`src/rtl/mac_multiplex_result_collector.sv`:
```
// -----------------------------------------------------------------------------
// mac_multiplex_result_collector
//
// Output-side companion of the top_mac_multiplex operand driver. It watches the
// same accu_rst / op_valid strobes that feed the MAC. It delays them by the MAC
// pipeline latency so they line up with z. It captures the final accumulated z
// of every accumulation window together with the number of operand cycles in
// that window. Each {z, count} pair is queued in a small first-word-fall-through
// FIFO and offered on a valid/ready result stream.
//
// Ports:
//   clk         in   1            single clock, rising edge
//   rst         in   1            synchronous, active-high reset
//   accu_rst    in   1            accumulator clear (same signal as at the MAC)
//   op_valid    in   1            MAC inputs carry an operand set this cycle
//   z           in   Z_WIDTH      MAC accumulator output, signed
//   res_valid   out  1            FIFO head valid
//   res_ready   in   1            consumer accepts head when res_valid=1
//   res_z       out  Z_WIDTH      final window sum, bit-exact copy of z
//   res_count   out  CNT_WIDTH    operand cycles in the window (saturating)
//   overflow    out  1            sticky: a result was dropped on a full FIFO
//   fifo_level  out  LVL_WIDTH    current FIFO occupancy
// -----------------------------------------------------------------------------
module mac_multiplex_result_collector #(
    parameter int W_WIDTH         = 8,
    parameter int A_WIDTH         = 8,
    parameter int PLUS_WIDTH      = 4,
    parameter int CONFIG_AW_WIDTH = 2,
    parameter int MAC_LATENCY     = 2,
    parameter int FIFO_DEPTH      = 4,
    parameter int CNT_WIDTH       = 8,
    localparam int Z_WIDTH   = W_WIDTH + A_WIDTH + (2 ** CONFIG_AW_WIDTH) * PLUS_WIDTH,
    localparam int PTR_WIDTH = $clog2(FIFO_DEPTH),
    localparam int LVL_WIDTH = $clog2(FIFO_DEPTH) + 1
) (
    input  logic                        clk,
    input  logic                        rst,
    input  logic                        accu_rst,
    input  logic                        op_valid,
    input  logic signed [Z_WIDTH-1:0]   z,
    output logic                        res_valid,
    input  logic                        res_ready,
    output logic signed [Z_WIDTH-1:0]   res_z,
    output logic [CNT_WIDTH-1:0]        res_count,
    output logic                        overflow,
    output logic [LVL_WIDTH-1:0]        fifo_level
);

    // One FIFO entry: final window sum plus its operand-cycle count.
    typedef struct packed {
        logic [Z_WIDTH-1:0]   z;
        logic [CNT_WIDTH-1:0] cnt;
    } entry_t;

    // -------------------------------------------------------------------------
    // Strobe delay line: aligns op_valid / accu_rst with the z they affect.
    // Bit 0 is the youngest stage, bit MAC_LATENCY-1 drives the window logic.
    // -------------------------------------------------------------------------
    logic [MAC_LATENCY-1:0] op_dly_q,  op_dly_d;
    logic [MAC_LATENCY-1:0] clr_dly_q, clr_dly_d;
    logic                   d_op;
    logic                   d_clr;

    // NOTE: every variable written in a combinational block gets a default
    // first, so no path through the block can leave it unassigned (no latch).
    always_comb begin
        op_dly_d     = op_dly_q;
        clr_dly_d    = clr_dly_q;
        op_dly_d[0]  = op_valid;
        clr_dly_d[0] = accu_rst;
        for (int i = 1; i < MAC_LATENCY; i++) begin
            op_dly_d[i]  = op_dly_q[i-1];
            clr_dly_d[i] = clr_dly_q[i-1];
        end
    end

    assign d_op  = op_dly_q[MAC_LATENCY-1];
    assign d_clr = clr_dly_q[MAC_LATENCY-1];

    // NOTE: sequential state is updated with non-blocking assignments so every
    // flop samples pre-edge values regardless of block ordering.
    always_ff @(posedge clk) begin
        if (rst) begin
            op_dly_q  <= '0;
            clr_dly_q <= '0;
        end else begin
            op_dly_q  <= op_dly_d;
            clr_dly_q <= clr_dly_d;
        end
    end

    // -------------------------------------------------------------------------
    // Window tracking.
    // z_hold keeps z from the last operand cycle. The MAC may already show a
    // cleared value in the delayed-clear cycle, so z itself is not pushed there.
    // A clear always wins over a coincident operand strobe.
    // -------------------------------------------------------------------------
    logic                 open_q,   open_d;
    logic [CNT_WIDTH-1:0] count_q,  count_d;
    logic [Z_WIDTH-1:0]   z_hold_q, z_hold_d;
    logic                 push;
    entry_t               push_entry;

    always_comb begin
        open_d   = open_q;
        count_d  = count_q;
        z_hold_d = z_hold_q;
        push     = 1'b0;
        if (d_clr) begin
            push    = open_q;
            open_d  = 1'b0;
            count_d = '0;
        end else if (d_op) begin
            z_hold_d = z;
            open_d   = 1'b1;
            // Saturate at all-ones rather than wrapping back to zero.
            if (count_q != '1) begin
                count_d = count_q + CNT_WIDTH'(1);
            end
        end
    end

    assign push_entry = '{z: z_hold_q, cnt: count_q};

    always_ff @(posedge clk) begin
        if (rst) begin
            open_q   <= 1'b0;
            count_q  <= '0;
            z_hold_q <= '0;
        end else begin
            open_q   <= open_d;
            count_q  <= count_d;
            z_hold_q <= z_hold_d;
        end
    end

    // -------------------------------------------------------------------------
    // Result FIFO (first-word-fall-through, no bypass).
    // A push on a full FIFO is accepted only if the head leaves in the same
    // cycle. Otherwise the push is dropped and overflow latches.
    // -------------------------------------------------------------------------
    entry_t               mem_q [FIFO_DEPTH];
    logic [PTR_WIDTH-1:0] wr_ptr_q,   wr_ptr_d;
    logic [PTR_WIDTH-1:0] rd_ptr_q,   rd_ptr_d;
    logic [LVL_WIDTH-1:0] level_q,    level_d;
    logic                 overflow_q, overflow_d;
    logic                 fifo_empty;
    logic                 fifo_full;
    logic                 pop;
    logic                 wr_en;
    entry_t               head;

    assign fifo_empty = (level_q == '0);
    assign fifo_full  = (level_q == LVL_WIDTH'(FIFO_DEPTH));
    assign pop        = !fifo_empty && res_ready;
    assign wr_en      = push && (!fifo_full || pop);

    always_comb begin
        wr_ptr_d   = wr_ptr_q;
        rd_ptr_d   = rd_ptr_q;
        level_d    = level_q;
        overflow_d = overflow_q;
        // Power-of-two depth: pointers wrap naturally at their width.
        if (wr_en) begin
            wr_ptr_d = wr_ptr_q + PTR_WIDTH'(1);
        end
        if (pop) begin
            rd_ptr_d = rd_ptr_q + PTR_WIDTH'(1);
        end
        if (wr_en && !pop) begin
            level_d = level_q + LVL_WIDTH'(1);
        end else if (pop && !wr_en) begin
            level_d = level_q - LVL_WIDTH'(1);
        end
        if (push && !wr_en) begin
            overflow_d = 1'b1;
        end
    end

    always_ff @(posedge clk) begin
        if (rst) begin
            wr_ptr_q   <= '0;
            rd_ptr_q   <= '0;
            level_q    <= '0;
            overflow_q <= 1'b0;
        end else begin
            wr_ptr_q   <= wr_ptr_d;
            rd_ptr_q   <= rd_ptr_d;
            level_q    <= level_d;
            overflow_q <= overflow_d;
        end
    end

    // NOTE: the storage array is deliberately left without reset. Only the
    // pointers and level define which entries are meaningful, and the head
    // outputs are masked to zero while the FIFO is empty.
    always_ff @(posedge clk) begin
        if (wr_en) begin
            mem_q[wr_ptr_q] <= push_entry;
        end
    end

    // The head is read straight from registered storage. It cannot change
    // while it is stalled, because a write never targets the head slot unless
    // the head is popped in the same cycle.
    assign head       = mem_q[rd_ptr_q];
    assign res_valid  = !fifo_empty;
    assign res_z      = res_valid ? head.z   : '0;
    assign res_count  = res_valid ? head.cnt : '0;
    assign overflow   = overflow_q;
    assign fifo_level = level_q;

endmodule

```
`config.mk`:
```
export PLATFORM = ihp-sg13g2
export DESIGN_NAME = mac_multiplex_result_collector
export DESIGN_NICKNAME = d
export VERILOG_FILES = /design/src/rtl/mac_multiplex_result_collector.sv
export SDC_FILE = /design/constraint.sdc
export NUM_CORES = 1
export LEC_CHECK = 0
export BUFFER_PORTS_ARGS = -buffer_cell sg13g2_buf_2
export CAP_MARGIN = 20
export CORE_MARGIN = 20
export CORE_UTILIZATION = 35
export CTS_CLUSTER_SIZE = 4
export DETAILED_ROUTE_END_ITERATION = 12
export MAX_ROUTING_LAYER = Metal4
export PLACE_DENSITY = 0.49
export SYNTH_ARGS = -nofsm -noshare
export SYNTH_HDL_FRONTEND = slang
export SYNTH_SLANG_ARGS = --single-unit
```
`constraint.sdc`:
```
create_clock -name clk -period 1.9 [get_ports clk]
set_clock_uncertainty 0.05 [all_clocks]
set_input_delay 0 -clock clk [delete_from_list [all_inputs] [get_ports clk]]
set_output_delay 0 -clock clk [all_outputs]
set_load 0.01 [all_outputs]
```
`ihp-sg13g2_excerpts/config.mk`:
```
# From ihp-sg13g2/config.mk (excerpt)
# The design's config.mk overrides what is set with ?=.
export DONT_USE_CELLS += \
sg13g2_lgcp_1 \
sg13g2_sighold \
sg13g2_slgcp_1 \
sg13g2_dfrbp_2
export MIN_ROUTING_LAYER    ?= Metal2
export MAX_ROUTING_LAYER    ?= Metal5
```
`ihp-sg13g2_excerpts/tech.lef`:
```
# From ihp-sg13g2/lef/sg13g2_tech.lef (excerpt)
LAYER Metal2
  TYPE ROUTING ;
  DIRECTION VERTICAL ;
  PITCH 0.48 ;
  WIDTH 0.20 ;
END Metal2
LAYER Metal3
  TYPE ROUTING ;
  DIRECTION HORIZONTAL ;
  PITCH 0.42 ;
  WIDTH 0.20 ;
END Metal3
LAYER Metal4
  TYPE ROUTING ;
  DIRECTION VERTICAL ;
  PITCH 0.48 ;
  WIDTH 0.20 ;
END Metal4
LAYER Metal5
  TYPE ROUTING ;
  DIRECTION HORIZONTAL ;
  PITCH 0.42 ;
  WIDTH 0.20 ;
END Metal5
# From ihp-sg13g2/lef/sg13g2_stdcell.lef (excerpt)
SITE CoreSite
  CLASS CORE ;
  SIZE 0.48 BY 3.78 ;
END CoreSite
```
`ihp-sg13g2_excerpts/setRC.tcl`:
```
# From ihp-sg13g2/setRC.tcl (excerpt)
# kohm/um and pF/um, for estimates until the routed wires are extracted.
set_layer_rc -layer Metal2 -resistance 2.53519E-03 -capacitance 1.69121E-04
set_layer_rc -layer Metal3 -resistance 1.54329E-03 -capacitance 1.82832E-04
set_layer_rc -layer Metal4 -resistance 6.31424E-04 -capacitance 1.66454E-04
set_layer_rc -layer Metal5 -resistance 6.84051E-04 -capacitance 8.57431E-05
set_wire_rc -signal -resistance 2.07259E-03 -capacitance 1.73072E-04
set_wire_rc -clock -resistance 2.48603E-03 -capacitance 1.44812E-04
```
`ihp-sg13g2_excerpts/cells.lib`:
```
/* Parts of the Liberty data used for synthesis and timing (excerpt, values as in the source).
   Cells: for some kinds of gate, the type with the most total area after synthesis. Some cells of
   the worst setup path after layout are included. Some of that path's arcs have their delay table,
   with only the index points near the path's slews and loads. Where several tables fit an arc's
   edges, the slowest sets its delay; tables that set no delay on this path are left out. Other
   cells, attributes and tables are omitted. */
/* ihp-sg13g2/lib/sg13g2_stdcell_typ_1p20V_25C.lib */
library (sg13g2_stdcell_typ_1p20V_25C) {
  delay_model : table_lookup;
  capacitive_load_unit (1,pf);
  leakage_power_unit : "1pW";
  time_unit : "1ns";
  voltage_unit : "1V";
  input_threshold_pct_fall : 50;
  input_threshold_pct_rise : 50;
  nom_temperature : 25;
  nom_voltage : 1.2;
  output_threshold_pct_fall : 50;
  output_threshold_pct_rise : 50;
  slew_lower_threshold_pct_fall : 20;
  slew_lower_threshold_pct_rise : 20;
  slew_upper_threshold_pct_fall : 80;
  slew_upper_threshold_pct_rise : 80;
  operating_conditions (sg13g2_stdcell_typ_1p20V_25C) {
    process : 1;
    temperature : 25;
    voltage : 1.2;
  }
  lu_table_template (TIMING_DELAY_7x7ds1) {
    variable_1 : input_net_transition;
    variable_2 : total_output_net_capacitance;
  }
  cell (sg13g2_a21oi_1) {
    area : 9.072;
    cell_leakage_power : 114.477;
    pin (Y) {
      direction : "output";
      function : "!((A1*A2)+B1)";
      max_capacitance : 0.3;
    }
    pin (A1) {
      direction : "input";
      capacitance : 0.00301392;
    }
    pin (A2) {
      direction : "input";
      capacitance : 0.00304949;
    }
    pin (B1) {
      direction : "input";
      capacitance : 0.00287829;
    }
  }
  cell (sg13g2_and2_1) {
    area : 9.072;
    pin (X) {
      direction : "output";
      function : "(A*B)";
      max_capacitance : 0.3;
      timing () {
        related_pin : "B";
        timing_sense : positive_unate;
        timing_type : combinational;
        cell_fall (TIMING_DELAY_7x7ds1) {
          index_1 ("0.0186, 0.0966");
          index_2 ("0.001, 0.0234");
          values ( \
            "0.0614448, 0.117965", \
            "0.0973659, 0.155017" \
          );
        }
      }
    }
    pin (A) {
      direction : "input";
      capacitance : 0.00254256;
    }
    pin (B) {
      direction : "input";
      capacitance : 0.00253612;
    }
  }
  cell (sg13g2_buf_1) {
    area : 7.2576;
    pin (X) {
      direction : "output";
      function : "A";
      max_capacitance : 0.3;
      timing () {
        related_pin : "A";
        timing_sense : positive_unate;
        timing_type : combinational;
        cell_rise (TIMING_DELAY_7x7ds1) {
          index_1 ("0.0966, 0.174");
          index_2 ("0.039, 0.0648");
          values ( \
            "0.192875, 0.26469", \
            "0.214343, 0.286279" \
          );
        }
      }
    }
    pin (A) {
      direction : "input";
      capacitance : 0.00226339;
    }
  }
  cell (sg13g2_buf_2) {
    area : 9.072;
    pin (X) {
      direction : "output";
      function : "A";
      max_capacitance : 0.6;
      timing () {
        related_pin : "A";
        timing_sense : positive_unate;
        timing_type : combinational;
        cell_fall (TIMING_DELAY_7x7ds1) {
          index_1 ("0.0186, 0.0966, 0.174");
          index_2 ("0.001, 0.0468, 0.078");
          values ( \
            "0.0610477, 0.122568, 0.157706", \
            "0.0973287, 0.160149, 0.195372", \
            "0.121182, 0.185907, 0.221283" \
          );
        }
      }
    }
    pin (A) {
      direction : "input";
      capacitance : 0.00261926;
    }
  }
  cell (sg13g2_dfrbpq_1) {
    area : 48.9888;
    cell_leakage_power : 510.516;
    pin (Q) {
      direction : "output";
      function : "IQ";
      max_capacitance : 0.3;
      timing () {
        related_pin : "CLK";
        timing_sense : non_unate;
        timing_type : rising_edge;
        cell_rise (TIMING_DELAY_7x7ds1) {
          index_1 ("0.0186, 0.0966");
          index_2 ("0.039, 0.0648");
          values ( \
            "0.264872, 0.336742", \
            "0.303134, 0.374646" \
          );
        }
      }
    }
    pin (CLK) {
      direction : "input";
      capacitance : 0.00276968;
    }
    pin (D) {
      direction : "input";
      capacitance : 0.00141962;
    }
    pin (RESET_B) {
      direction : "input";
      capacitance : 0.00508666;
    }
    ff (IQ,IQN) {
      clear : "RESET_B'";
      clocked_on : "CLK";
      next_state : "D";
    }
  }
  cell (sg13g2_mux2_1) {
    area : 18.144;
    cell_leakage_power : 246.339;
    pin (X) {
      direction : "output";
      function : "(!S*A0)+(S*A1)";
      max_capacitance : 0.3;
    }
    pin (A0) {
      direction : "input";
      capacitance : 0.00278055;
    }
    pin (A1) {
      direction : "input";
      capacitance : 0.00288461;
    }
    pin (S) {
      direction : "input";
      capacitance : 0.00505031;
    }
  }
  cell (sg13g2_mux4_1) {
    area : 38.1024;
    pin (X) {
      direction : "output";
      function : "(A0*(!S0*!S1))+(A1*(S0*!S1))+(A2*(!S0*S1))+(A3*(S0*S1))";
      max_capacitance : 0.3;
      timing () {
        related_pin : "S0";
        timing_sense : negative_unate;
        timing_type : combinational;
        when : "(A2 * !A3 * S1)";
        cell_fall (TIMING_DELAY_7x7ds1) {
          index_1 ("0.174, 0.3294, 0.6408");
          index_2 ("0.001, 0.0234, 0.039");
          values ( \
            "0.259685, 0.3404, 0.380296", \
            "0.296848, 0.377372, 0.417106", \
            "0.352369, 0.433161, 0.472763" \
          );
        }
      }
    }
    pin (A0) {
      direction : "input";
      capacitance : 0.0027824;
    }
    pin (A1) {
      direction : "input";
      capacitance : 0.00275974;
    }
    pin (A2) {
      direction : "input";
      capacitance : 0.00278105;
    }
    pin (A3) {
      direction : "input";
      capacitance : 0.00284281;
    }
    pin (S0) {
      direction : "input";
      capacitance : 0.00824878;
    }
    pin (S1) {
      direction : "input";
      capacitance : 0.00501805;
    }
  }
  cell (sg13g2_nand2_1) {
    area : 7.2576;
    cell_leakage_power : 81.2456;
    pin (Y) {
      direction : "output";
      function : "!(A*B)";
      max_capacitance : 0.3;
    }
    pin (A) {
      direction : "input";
      capacitance : 0.00288593;
    }
    pin (B) {
      direction : "input";
      capacitance : 0.00297812;
    }
  }
}
```
=== Word level (Yosys, flattened, before mapping) ===
Memories as Yosys holds them, arrays and structs flattened. A register that Yosys moved wholly into a read port is not among the register bits.
Index checks and enable logic that the tools add are counted.

* Register bits after elaboration: 53
* Bits in writable memories: 160
* Input bits: 37
* Word-level logic and storage cells: 42
* Memories kept: 1

* Add/sub/neg operators: 5
* Equality and inequality tests: 2
* Mux-type cells: 9
* Bitwise logic cells: 1
* Reduce and logical (&&, ||, !) cells: 15

{| class="wikitable"
|+ Memories
! name !! depth !! bits a word !! rd ports !! clocked after Yosys merged registers in !! wr ports !! RTL line !! source
|-
| mem_q || 4 || 40 || 1 || 1 || 1 || 142 || <nowiki>entry_t mem_q [FIFO_DEPTH];</nowiki>
|}

{| class="wikitable"
|+ Operators by type and width
! cell !! number
|-
| 32-bit 2-to-1 mux || 1
|-
| 8-bit by 1-bit adder with 8-bit output, second input constant || 1
|-
| 8-bit 2-to-1 mux || 1
|-
| 8-bit inequality test, second input constant || 1
|-
| 3-bit 2-to-1 mux || 2
|-
| 1-bit logical AND || 5
|-
| 2-bit by 1-bit adder with 2-bit output, second input constant || 2
|-
| 1-bit zero test || 4
|-
| 2-bit 2-to-1 mux || 2
|-
| 2-bit AND reduction || 2
|-
| 3-bit by 1-bit adder with 3-bit output, second input constant || 1
|-
| 3-bit equality test, second input constant || 1
|-
| 3-bit zero test || 1
|-
| 1-bit 2-to-1 mux || 3
|-
| 3-bit by 1-bit subtractor with 3-bit output, second input constant || 1
|-
| 2-bit nonzero test || 1
|-
| 2-bit OR reduction || 1
|-
| 1-bit logical OR || 1
|-
| 1-bit inverter || 1
|}

=== Longest topological paths before layout ===
* Depth in word-level cells: 9
* Mapped depth: 7
* Gate-level depth less buffers: 4

=== Worst setup path before layout ===
Ideal clock, no wire load.

* Path type: register to register
* Start: reg level_q[2], in the netlist fifo_level[2]
* End: mem mem_q[1][3] in the netlist's numbering
* Library setup time: 0.122 ns
* Arrival time: 0.979 ns
* Required time: 1.728 ns
* Path slack: 0.749 ns
* Stages on the path, launching flop included: 8
* Clock period less this slack: 1.151 ns
* Cells stage by stage: dfrbpq_1 buf_2 nor2b_2 a21oi_2 nand3b_1 buf_4 buf_16 mux2_1

* Cells in the longest elaborated chain, start to end: 7
* Elaborated cells between the ends (all ways): 9
* Those cells by class: eq/ne: 1; mux: 2; reduce/logical: 6

{| class="wikitable"
|+ Ends and longest elaborated chain
! what !! RTL line !! source
|-
| start, declared || 145 || <nowiki>logic [LVL_WIDTH-1:0] level_q, level_d;</nowiki>
|-
| start signal, assigned || 189 || <nowiki>level_q <= level_d;</nowiki>
|-
| 3-bit zero test || 153 || <nowiki>assign fifo_empty = (level_q == '0);</nowiki>
|-
| 1-bit zero test || 155 || <nowiki>assign pop = !fifo_empty && res_ready;</nowiki>
|-
| 1-bit logical AND || 155 ||
|-
| 1-bit logical OR * || 156 || <nowiki>assign wr_en = push && (!fifo_full || pop);</nowiki>
|-
| 1-bit logical AND * || 156 ||
|-
| 1-bit 2-to-1 mux * || 198 || <nowiki>if (wr_en) begin</nowiki>
|-
| 1-bit 2-to-1 mux (not written as such) * || 199 || <nowiki>mem_q[wr_ptr_q] <= push_entry;</nowiki>
|-
| end, declared || 142 ||
|}

Mark *: on every way between the ends. The rest lies on a longest branch, timed or not.

=== Cells and area after synthesis, for the excerpt's cell types ===
{| class="wikitable"
|+ Cells by type
! cell !! number !! total area (um2)
|-
| dfrbpq_1 || 215 || 10,532.6
|-
| mux2_1 || 161 || 2,921.2
|-
| mux4_1 || 40 || 1,524.1
|-
| nand2_1 || 70 || 508.0
|-
| a21oi_1 || 43 || 390.1
|-
| and2_1 || 42 || 381.0
|-
| buf_1 || 35 || 254.0
|-
| buf_2 || 10 || 90.7
|-
| types not in the excerpt (24) || 93 || 1,297.3
|-
| all cells || 709 || 17,899.1
|}

=== Worst setup path after layout, arc by arc ===
With extracted wires. A load is pins plus wire; the timer also models wire resistance, so a delay can differ from the table's value at that load.

* Path type: register to output
* Clock arrival at the launching flip-flop: 0.3184 ns

{| class="wikitable"
|+ Arc by arc
! cell !! arc !! transitions !! wire delay to the input (ns) !! input slew (ns) !! load (pF) !! cell delay (ns)
|-
| dfrbpq_1 || CLK -> Q || rise -> rise || 0.0000 || 0.0212 || 0.0493 || 0.2944
|-
| buf_2 || A -> X || rise -> rise || 0.0004 || 0.2042 || 0.0439 || 0.1928
|-
| buf_1 || A -> X || rise -> rise || 0.0002 || 0.1009 || 0.0604 || 0.2528
|-
| mux4_1 || S0 -> X || rise -> fall || 0.0005 || 0.2498 || 0.0135 || 0.3227
|-
| and2_1 || B -> X || fall -> fall || 0.0003 || 0.0734 || 0.0049 || 0.0967
|-
| buf_2 || A -> X || fall -> fall || 0.0001 || 0.0294 || 0.0131 || 0.0822
|}

* Arrival time: 1.5617 ns
* Required time: 1.8500 ns
* Path slack: 0.2883 ns

==> impl_metrics.env <==
export IMPL_port_buffers=81
export IMPL_core_area_sq_mm=0.05031
export IMPL_htree_levels=3
export IMPL_cap_viol_max_count=0
export IMPL_cts_resized=0
export IMPL_power_density_mw_per_mm2=549.2
export IMPL_crit_type="reg2out"
export IMPL_clkTransAtPathRegs_ps=20
export IMPL_cp_max_fo=6
export IMPL_grt_pass1_vias=6861
export IMPL_synth_avg_cell_area_sq_um=25.25
export IMPL_cts_sinks=215
export IMPL_rsz0062_at_grt="false"
export IMPL_die_area_sq_mm=0.07083
export IMPL_top_level_ports=82
export IMPL_fin_util_pct=46.17
export IMPL_ir_worst_vdd_v=0.003962
export IMPL_synth_comb_area_leader="multiplexers"
export IMPL_grt_max_degree=9
export IMPL_status="complete, no violations"
export IMPL_drt_first_iter_violations=165
export IMPL_placed_cells_incl_taps=1016
export IMPL_n_fill_cell=2846
export IMPL_hold_class="in2reg"
export IMPL_report_final_slew_viol_count=0
export IMPL_power_leakage_nw=1859
export IMPL_wirelength_metal2_mm=15.72
export IMPL_rows=59
export IMPL_period_share_pct=84.83
export IMPL_grt_overflow_total=0
export IMPL_wl_metal4_um=40
export IMPL_drv_fanout=0
export IMPL_gp_congestion=0.5959
export IMPL_crit_buf_inv=3
export IMPL_synth_xor_area_share_pct=0.3244
export IMPL_cpLargestDelayFamily="buffers and inverters"
export IMPL_drive_above_1_share_pct=14.37
export IMPL_areaGrowthSynthToFinish_pct=29.78
export IMPL_drt_wirelength_per_cell_um=27.52
export IMPL_tightestPinTransition_ps=407.5
export IMPL_synth_cells=709
export IMPL_fmax_mhz=620.4
export IMPL_clkLatencyLatePin_ps=320
export IMPL_min_from="rst"
export IMPL_critPathArrivalTime_ps=1560
export IMPL_die_h_um=266.1
export IMPL_synth_seq_cells=215
export IMPL_required_ps=1850
export IMPL_hpwlAfterDp_mm=22.82
export IMPL_root_buffer="buf_8"
export IMPL_dp_slack_ps=361.3
export IMPL_worst_slack_ps=288.3
export IMPL_ys_warn_count=1
export IMPL_crit_chain="buf_2 > buf_1 > mux4_1 > and2_1 > buf_2"
export IMPL_ys_types=32
export IMPL_synth_mux_area_share_pct=24.84
export IMPL_drt_first_pass_iters=4
export IMPL_setup_violations_final=0
export IMPL_post_route_min_period_ps=1612
export IMPL_final_cells=1120
export IMPL_final_hold_viol_count=0
export IMPL_syn_area_sq_mm=0.01790
export IMPL_num_vias=5985
export IMPL_cts_buffers=63
export IMPL_synth_area_leaders="dfrbpq_1 (59%), mux2_1 (16%), mux4_1 (8.5%)"
export IMPL_synth_compound_area_share_pct=2.686
export IMPL_tapCellCount=0
export IMPL_antenna_found_initial=0
export IMPL_clockBufferDepth=3
export IMPL_synthSimpleGateAreaFrac_pct=7.886
export IMPL_worstReg2RegStart="clr_dly_q[1]$_SDFF_PP0_"
export IMPL_n_antenna_cell=0
export IMPL_routed_wl_mm=30.83
export IMPL_viasPerCell=5.344
export IMPL_final_cell_area_sq_mm=0.02323
export IMPL_grt_pass1_wl_mm=47.72
export IMPL_track_usage_pct=8.112
export IMPL_die_w_um=266.1
export IMPL_cts_tree="built"
export IMPL_final_antenna_net_count=0
export IMPL_finalNetCount=1156
export IMPL_end_kind="output port"
export IMPL_maxSlewHeadroom_pct=83.75
export IMPL_yosysTopAreaCell="dfrbpq_1"
export IMPL_fin_setup_tns_ps=0
export IMPL_ys_seq_area_share_pct=58.84
export IMPL_initial_utilization_pct=35.58
export IMPL_dpl_cell_area_sq_mm=0.01985
export IMPL_slowest_delay_ps=320
export IMPL_critPathMostFrequentCell="buf_2"
export IMPL_crit_path_top_delay_cell="mux4_1"
export IMPL_startpoint_type="flip-flop"
export IMPL_synth_main_ff_cell="dfrbpq_1"
export IMPL_synth_top_area_share_pct=58.84
export IMPL_dr_wl_metal3_mm=15.06
export IMPL_drc=0
[stage by stage]
stage | total power [W] | hold slack, ps
floorplan | 0.006396 | 40.13
global placement | 0.006461 | 106.6
detailed placement | 0.006460 | 114.9
CTS | 0.01285 | 127.0
global route | 0.01307 | 124.4
finish | 0.01276 | 156.5
[worst reg2reg max path: stages (launching register included)]
cell      delay, ps
dfrbpq_1        260
nand2_2         150
a21oi_2         160
and3_1          210
buf_2           170
buf_2           190
mux2_1          180
[synthesized netlist by cell type (3+ instances only)]
cell type    n
a21oi_1     43
and2_1      42
buf_1       35
buf_16       8
buf_2       10
buf_4        6
buf_8        6
dfrbpq_1   215
inv_1        5
mux2_1     161
mux4_1      40
nand2_1     70
nand3_1      9
nand3b_1     4
nand4_1      4
nor2_1      11
nor2b_1      9
nor3_1       3
nor4_1       3
o21ai_1      7
[cell families (layout without fill, tap and decap cells)]
logic type | after synthesis | after routing
DFF | 215 | 215
and+or+nand+nor | 166 | 166
muxes | 201 | 201
other | 1 | 215
AOI/OAI and AO/OA | 52 | 52
buffers and inverters | 70 | 267
xor gates and xnor gates | 4 | 4
[registers in the layout, summed over array words and instances (netlist names), named ones only]
signal	flops
z_hold_q	32
op_dly_q	2
rd_ptr_q	2
overflow	1
fifo_level	3
count_q	8
wr_ptr_q	2
mem_q	160
clr_dly_q	2
open_q	1
[per-layer routing]
layer,GRT usage [%],vias up,share of wire (%)
Metal1,-,3330,-
Metal2,12.95,2645,51
Metal3,10.70,10,49
Metal4,0,0,0.13
Metal5,-,-,0
[worst paths after layout]
kind / depth (start not counted) / to / slack [ps]
min: 3 / op_dly_q[1]$_SDFF_PP0_ / 160
max reg2reg: 6 / mem_q[3][14]$_DFFE_PP_ / 410
min reg2reg: 1 / op_dly_q[1]$_SDFF_PP0_ / 220
max: 5 / res_z[18] / 290
[cell usage in the layout, fill, tap and decap left out, types with 3 or more instances in the layout]
cell type | synthesis | layout
a21oi_1 | 43 | 43
and2_1 | 42 | 42
buf_1 | 35 | 66
buf_16 | 8 | 56
buf_2 | 10 | 88
buf_4 | 6 | 4
buf_8 | 6 | 9
dfrbpq_1 | 215 | 215
dlygate4sd3_1 | 0 | 38
inv_1 | 5 | 6
mux2_1 | 161 | 161
mux4_1 | 40 | 40
nand2_1 | 70 | 70
nand3_1 | 9 | 9
nand3b_1 | 4 | 4
nand4_1 | 4 | 4
nor2_1 | 11 | 11
nor2b_1 | 9 | 9
nor3_1 | 3 | 3
nor4_1 | 3 | 3
o21ai_1 | 7 | 7
tiehi | 1 | 215
[power breakdown]
part           switching, W  internal [W]
sequential        0.0000302       0.00620
combinational      0.000111      0.000117
clock               0.00171       0.00458
total               0.00185        0.0109
[repair_timing]
action                                 4_1_cts  5_1_grt
hold buffers                                38        0
setup buffers                                0        0
endpoints found under the hold margin       51        0
[cell type report]
cell class / count / area [sq um] / share of cell area, %
Clock inverter: 1 / 5.443 / 0.02343
Inverter: 5 / 27.22 / 0.1172
Sequential cell: 215 / 10530 / 45.34
Multi-Input combinational cell: 423 / 6396 / 27.53
Timing Repair Buffer: 196 / 1956 / 8.420
Tie cell: 215 / 1560 / 6.717
Clock buffer: 65 / 2752 / 11.85
(Power assumes the default switching activity.)
